[src/rtl/cpu_ctrl_fsm.sv]
// Multi-cycle control sequencer for the accumulator CPU: fetch, decode, optional
// memory access and write-back, with a bounded wait on the memory acknowledge.
module cpu_ctrl_fsm #(
   parameter int WIDTH   = 8,
   parameter int ADDR_W  = 4,
   parameter int TIMEOUT = 15
) (
   input  logic             clk_i,
   input  logic             rst_ni,
   input  logic             start_i,
   input  logic [WIDTH-1:0] instr_i,
   input  logic             zero_flag_i,
   input  logic             mem_ack_i,
   output logic             mem_req_o,
   output logic             mem_we_o,
   output logic             mem_sel_pc_o,
   output logic             ir_wr_en_o,
   output logic             pc_inc_o,
   output logic             pc_wr_en_o,
   output logic             acc_wr_en_o,
   output logic [1:0]       acc_src_o,
   output logic             alu_op_o,
   output logic             busy_o,
   output logic             halted_o,
   output logic             illegal_o,
   output logic             bus_err_o,
   output logic [2:0]       state_o
);

   typedef enum logic [2:0] {
      IDLE   = 3'd0,
      FETCH  = 3'd1,
      DECODE = 3'd2,
      MEM    = 3'd3,
      WB     = 3'd4,
      HALT   = 3'd5
   } state_e;

   localparam logic [3:0] OP_NOP = 4'h0;
   localparam logic [3:0] OP_LDA = 4'h1;
   localparam logic [3:0] OP_STA = 4'h2;
   localparam logic [3:0] OP_ADD = 4'h3;
   localparam logic [3:0] OP_SUB = 4'h4;
   localparam logic [3:0] OP_JMP = 4'h5;
   localparam logic [3:0] OP_JZ  = 4'h6;
   localparam logic [3:0] OP_LDI = 4'h7;
   localparam logic [3:0] OP_HLT = 4'hF;

   // The counter only has to reach TIMEOUT-1: the cycle after that either acks or errors out.
   localparam int CNT_W = (TIMEOUT > 1) ? $clog2(TIMEOUT) : 1;
   localparam logic [CNT_W-1:0] LAST_WAIT = CNT_W'((TIMEOUT > 0) ? TIMEOUT - 1 : 0);

   state_e           state_q, state_d;
   logic [CNT_W-1:0] waitCnt_q, waitCnt_d;
   logic [3:0]       opcode_q, opcode_d;
   logic [3:0]       instrOp;
   logic             timeoutHit;

   assign instrOp    = instr_i[WIDTH-1 -: 4];
   assign timeoutHit = (TIMEOUT != 0) && (waitCnt_q == LAST_WAIT) && !mem_ack_i;
   assign state_o    = state_q;

   // Operand bits feed the datapath address mux, not the sequencer.
   logic [ADDR_W-1:0] unusedOperand;
   assign unusedOperand = instr_i[ADDR_W-1:0];
   if (WIDTH > 4 + ADDR_W) begin : gPad
      logic [WIDTH-5-ADDR_W:0] unusedPad;
      assign unusedPad = instr_i[WIDTH-5:ADDR_W];
   end

   always_ff @(posedge clk_i or negedge rst_ni) begin
      if (!rst_ni) begin
         state_q   <= IDLE;
         waitCnt_q <= '0;
         opcode_q  <= '0;
      end else begin
         state_q   <= state_d;
         waitCnt_q <= waitCnt_d;
         opcode_q  <= opcode_d;
      end
   end

   always_comb begin
      state_d      = state_q;
      waitCnt_d    = waitCnt_q;
      opcode_d     = opcode_q;
      mem_req_o    = 1'b0;
      mem_we_o     = 1'b0;
      mem_sel_pc_o = 1'b0;
      ir_wr_en_o   = 1'b0;
      pc_inc_o     = 1'b0;
      pc_wr_en_o   = 1'b0;
      acc_wr_en_o  = 1'b0;
      acc_src_o    = 2'b00;
      alu_op_o     = 1'b0;
      illegal_o    = 1'b0;
      bus_err_o    = 1'b0;

      unique case (state_q)
         IDLE: begin
            if (start_i) state_d = FETCH;
         end
         FETCH: begin
            mem_req_o    = 1'b1;
            mem_sel_pc_o = 1'b1;
            if (mem_ack_i) begin
               ir_wr_en_o = 1'b1;
               pc_inc_o   = 1'b1;
               state_d    = DECODE;
            end else if (timeoutHit) begin
               mem_req_o = 1'b0;
               bus_err_o = 1'b1;
               state_d   = HALT;
            end
         end
         DECODE: begin
            opcode_d = instrOp;
            case (instrOp)
               OP_LDA, OP_STA, OP_ADD, OP_SUB: state_d = MEM;
               OP_LDI: state_d = WB;
               OP_JMP: begin
                  pc_wr_en_o = 1'b1;
                  state_d    = FETCH;
               end
               OP_JZ: begin
                  pc_wr_en_o = zero_flag_i;
                  state_d    = FETCH;
               end
               OP_NOP: state_d = FETCH;
               OP_HLT: state_d = HALT;
               default: begin
                  illegal_o = 1'b1;
                  state_d   = FETCH;
               end
            endcase
         end
         MEM: begin
            mem_req_o = 1'b1;
            mem_we_o  = (opcode_q == OP_STA);
            if (mem_ack_i) begin
               state_d = FETCH;
               if (opcode_q == OP_LDA) begin
                  acc_wr_en_o = 1'b1;
                  acc_src_o   = 2'b00;
               end else if (opcode_q == OP_ADD || opcode_q == OP_SUB) begin
                  acc_wr_en_o = 1'b1;
                  acc_src_o   = 2'b01;
                  alu_op_o    = (opcode_q == OP_SUB);
               end
            end else if (timeoutHit) begin
               mem_req_o = 1'b0;
               mem_we_o  = 1'b0;
               bus_err_o = 1'b1;
               state_d   = HALT;
            end
         end
         WB: begin
            acc_wr_en_o = 1'b1;
            acc_src_o   = 2'b10;
            state_d     = FETCH;
         end
         HALT: begin
            state_d = HALT;
         end
         default: state_d = IDLE;
      endcase

      // Wait count restarts whenever the state changes, so it measures one request only.
      if (state_d != state_q) begin
         waitCnt_d = '0;
      end else if ((state_q == FETCH || state_q == MEM) && !mem_ack_i) begin
         waitCnt_d = waitCnt_q + 1'b1;
      end
   end

   assign busy_o   = (state_q == FETCH) || (state_q == DECODE) || (state_q == MEM) || (state_q == WB);
   assign halted_o = (state_q == HALT);

endmodule

[config.mk]
export PLATFORM = asap7
export DESIGN_NAME = cpu_ctrl_fsm
export DESIGN_NICKNAME = d
export VERILOG_FILES = /design/src/rtl/cpu_ctrl_fsm.sv
export SDC_FILE = /design/constraint.sdc
export NUM_CORES = 1
export LEC_CHECK = 0
export ABC_AREA = 1
export BUFFER_PORTS_ARGS = -buffer_cell BUFx4_ASAP7_75t_R
export CAP_MARGIN = 20
export CORE_MARGIN = 2
export CORE_UTILIZATION = 40
export CORNER = TC
export CTS_CLUSTER_SIZE = 30
export DETAILED_ROUTE_END_ITERATION = 10
export PLACE_DENSITY_LB_ADDON = 0.15
export SLEW_MARGIN = 20
export SYNTH_ARGS = -nofsm -noshare
export SYNTH_HDL_FRONTEND = slang
export SYNTH_SLANG_ARGS = --single-unit
[constraint.sdc]
# times in ps, capacitances in fF
create_clock -name clk_i -period 460 [get_ports clk_i]
set_clock_uncertainty 20 [all_clocks]
set_input_delay 46 -clock clk_i [delete_from_list [all_inputs] [get_ports clk_i]]
set_output_delay 46 -clock clk_i [all_outputs]
set_load 2 [all_outputs]
Yosys cells after proc, flatten, opt, wreduce, memory -nomap -nowiden

Index checks and enable logic that the tools add are counted.

Input bits: 13
Logic and storage cells: 73
Output and inout bits: 17
Register bits: 11

Equality and inequality tests: 19
Reduce and logical (&&, ||, !) cells: 14
Mux-type cells: 36
$add $sub $neg: 1

Operators with widths:

| cell                                                | number |
|---|---|
| two-way mux 1 bit                                   | 25 |
| equality test 4 x 3 -> 1 bit, second input constant | 5 |
| case mux 3 bit (6 select lines)                     | 1 |
| equality test 4 x 2 -> 1 bit, second input constant | 4 |
| two-way mux 3 bit                                   | 4 |
| case mux 3 bit (3 select lines)                     | 1 |
| OR reduction 9 bit                                  | 1 |
| equality test 4 x 1 -> 1 bit, second input constant | 2 |
| equality test 4 bit, second input constant          | 2 |
| two-way mux 4 bit                                   | 2 |
| equality test 3 x 2 -> 1 bit, second input constant | 2 |
| equality test 3 bit, second input constant          | 2 |
| logical OR 1 bit                                    | 5 |
| adder 4 x 1 -> 4 bit, second input constant         | 1 |
| zero test 4 bit                                     | 1 |
| case mux 1 bit (2 select lines)                     | 2 |
| case mux 2 bit (2 select lines)                     | 1 |
| OR reduction 4 bit                                  | 1 |
| equality test 3 x 1 -> 1 bit, second input constant | 1 |
| zero test 3 bit                                     | 1 |
| != test 3 bit                                       | 1 |
| logical AND 1 bit                                   | 2 |
| nonzero test 2 bit                                  | 1 |
| OR reduction 2 bit                                  | 1 |
| zero test 1 bit                                     | 1 |

Depth between registers and ports, before layout

Depth after elaboration: 7
Mapped depth: 9
Mapped depth without buffers: 8

Least setup slack after synthesis

No wires, ideal clock.

Path kind: register to output
Start point: register state_q[2], in the netlist state_o[2]
End point: output port acc_src_o[0]
Cell stages (with the launch flop): 9
Setup slack: 179.0 ps
Path buffers: 1
Data arrival time: 215.0 ps
Path through: DFFASRHQNx1 > BUFx12f > INVx4 > NOR2x1 > AND3x1 > INVx1 > NOR2x2 > AOI21x1 > AOI21x1

Longest elaborated chain between the ends: 2

Ends and longest elaborated chain:

| element                                                             | RTL line | RTL |
|---|---|---|
| start: declaration                                                  | 53       | `state_e state_q, state_d;` |
| start signal: assignment                                            | 77       | `state_q <= state_d;` |
| equality test 3 bit or equality test 3 x 2 -> 1 bit (tied branches) | 99       | `unique case (state_q)` |
| case mux 2 bit (2 select lines) *                                   | 99       |  |
| end: declaration                                                    | 21       | `output logic [1:0] acc_src_o,` |

Mark *: on every way between the ends. The rest lies on a longest branch, timed or not.

Final worst setup path

Start point: register state_q[2], in the netlist state_o[2]
End point: output port acc_wr_en_o

Longest elaborated chain between the ends: 2

Ends and longest elaborated chain:

| element                                                             | RTL line | RTL |
|---|---|---|
| equality test 3 bit or equality test 3 x 2 -> 1 bit (tied branches) | 99       |  |
| case mux 1 bit (2 select lines) *                                   | 99       |  |
| end: declaration                                                    | 20       | `output logic acc_wr_en_o,` |

Marks and branches as above.

==> results.ini <==
[timing]
period_minus_slack_ps=377.7
slew_headroom_pct=60.88
hold_violations=0
fmax_mhz=2648
setup_viol=0
finalSetupTns_ps=0
worst_pin_slew_ps=125.2
rsz0062_at_grt=false
period_share_pct=82.11
drv_slew=0

[critical_path]
endpoint_kind=primary output
path_class=reg -> out
critPathLaunch=state_o[2]
cp.required_ps=394
crit_fanout=6
crit-reg2reg-launch=state_o[1]
arrival_ps=312
cp-start-kind=flip-flop

[clock_tree]
clk_pin_slew_worst_paths_ps=23
cts_max_level=1
root_buffer=BUFx2
cts_buffers=3
numClockSinks=11
post_cts_resized=0
clockBufferDepth=2
cts_tree=done
clock_latency_ps=40

[drt]
post-route-drc-count=0
drtAntennaViolNets=0
num_vias=992
drt_iter0_drc=16
dr.pass1.iters=4
wirelength_um=286
wl_per_cell_um=1.538
viasPerCell=5.333

[layout]
seqCellArea_um2=4.170
finalInstanceArea_um2=18.21
multi_input_area_um2=8.340
final-instance-count-excl-fill=186
syn_to_final_growth_pct=26.67
final_util_pct=54.07
n_fill_cell=202
n_antenna_cell=0
nets=158
drive_gt1_share_pct=37.50

[floorplan]
initial_core_util_pct=42.68
io_pins=30
coreArea_um2=33.68
die_area_um2=99.88
die_y_um=9.994
die_x_um=9.994
num_rows=21

[global_route]
grt_pass1_wl_um=473
overflow=0
grt_use_total_pct=3.716
grt_start_max_net_pins=12
grt_pass1_vias=948

[place]
dp.cells=180
port-buffer-count=25
placed_area_um2=17.77
place_congestion=0.5155
dp_hpwl_um=242.3

[power_and_ir_drop]
p_leak_nw=14.08
power_mw=0.1988
power_density_mw_per_mm2=10920
peakVddDrop_uv=2617

[synthesis]
synth.cell_area_um2=14.38
synth_top_area_share_pct=29.01
synth_seq_cells=11
ys_async_sr_fraction_pct=100.0
ys_warn_count=1
netlist_instances=108
synth_commonest_cells=14 x INVx1, 14 x NOR2x1, 11 x DFFASRHQNx1
ys.flop_type=DFFASRHQNx1
avgSynthCellArea_um2=0.1331
synth_area_leaders=DFFASRHQNx1 29%, NOR2x1 8.5%, NAND2x1 6.1%
ys_seq_area_share_pct=29.01
synth_area_leader_cell=DFFASRHQNx1
yosysUniqueCellTypes=29

[worst_hold_path]
hold_path_class=in -> reg
hp-start=instr_i[6]

[run_status]
outcome=finished clean

[flow_run]
drv_cap=0

## worst paths after layout
check	slack [ps]	endpoint	depth (start not counted)
max	82	acc_wr_en_o	8
min	13	opcode_q[2]	2
max reg2reg	157	waitCnt_q[3]	8
min reg2reg	59	opcode_q[3]	2
max in group asynchronous	381	waitCnt_q[0]	3
min in group asynchronous	19	opcode_q[2]	3
## kinds of logic after synthesis
family / after synthesis / synth area share [%]
DFF: 11 / 29.01
xor gates and xnor gates: 5 / 5.578
and+or+nand+nor: 51 / 38.54
buffers and inverters: 22 / 12.68
AOI/OAI and AO/OA: 18 / 13.89
other: 1 / 0.3043
## registers in the layout (all words and copies together) (netlist names)
signal,cells
state_o,3
waitCnt_q,4
opcode_q,4
## stage by stage
stage	hold WS, ps	setup slack (ps)
after floorplan	4.837	179.0
after global placement	30.73	129.2
after detailed placement	30.85	127.6
after CTS	12.33	79.97
after global routing	12.06	68.74
final	12.68	82.28
## cell usage in the layout, fill, tap and decap left out, drive strengths merged
cell / count
INV: 17
OR4: 1
TIEHI: 11
OA21: 1
NOR3: 5
AND5: 1
AOI21: 4
XOR2: 3
AND3: 5
DFFASRHQN: 11
OAI21: 6
XNOR2: 2
AOI211: 1
BUF: 31
AO21: 5
OR2: 1
NOR2: 17
NAND2: 15
AND2: 3
OA211: 1
OR3: 2
NAND3: 1
## report_power, final
| group | leakage (nW) | internal [mW] | switching [mW] |
|---|---|---|---|
| sequential | 1.73 | 0.0361 | 0.0176 |
| clock | 0.273 | 0.00882 | 0.00997 |
| combinational | 12.1 | 0.0537 | 0.0725 |
| total | 14.1 | 0.0987 | 0.100 |
## timing repair
action	in CTS	in global routing
hold buffers	2	0
setup buffers	0	0
hold endpoints to repair	11	0
## critical path: stages (launching register included)
cell         delay [ps]
DFFASRHQNx1         101
INVx4                22
NOR2x1               23
AND3x1               28
INVx1                17
NOR2x2               13
AOI21x1              21
OAI21x1              14
BUFx4                31
## cell type report
class / count / area share, %
Clock buffer: 4 / 1.601
Inverter: 17 / 5.524
Multi-Input combinational cell: 74 / 45.80
Sequential cell: 11 / 22.90
Tap cell: 42 / 6.725
Tie cell: 11 / 2.642
Timing Repair Buffer: 27 / 14.81
## per-layer routing
metal	track usage, %	wire [um]
M5	1.258	11
M3	6.619	130
M7	0	0
M2	8.094	113
M4	2.241	31
M6	0	0
(Power assumes the default switching activity.)
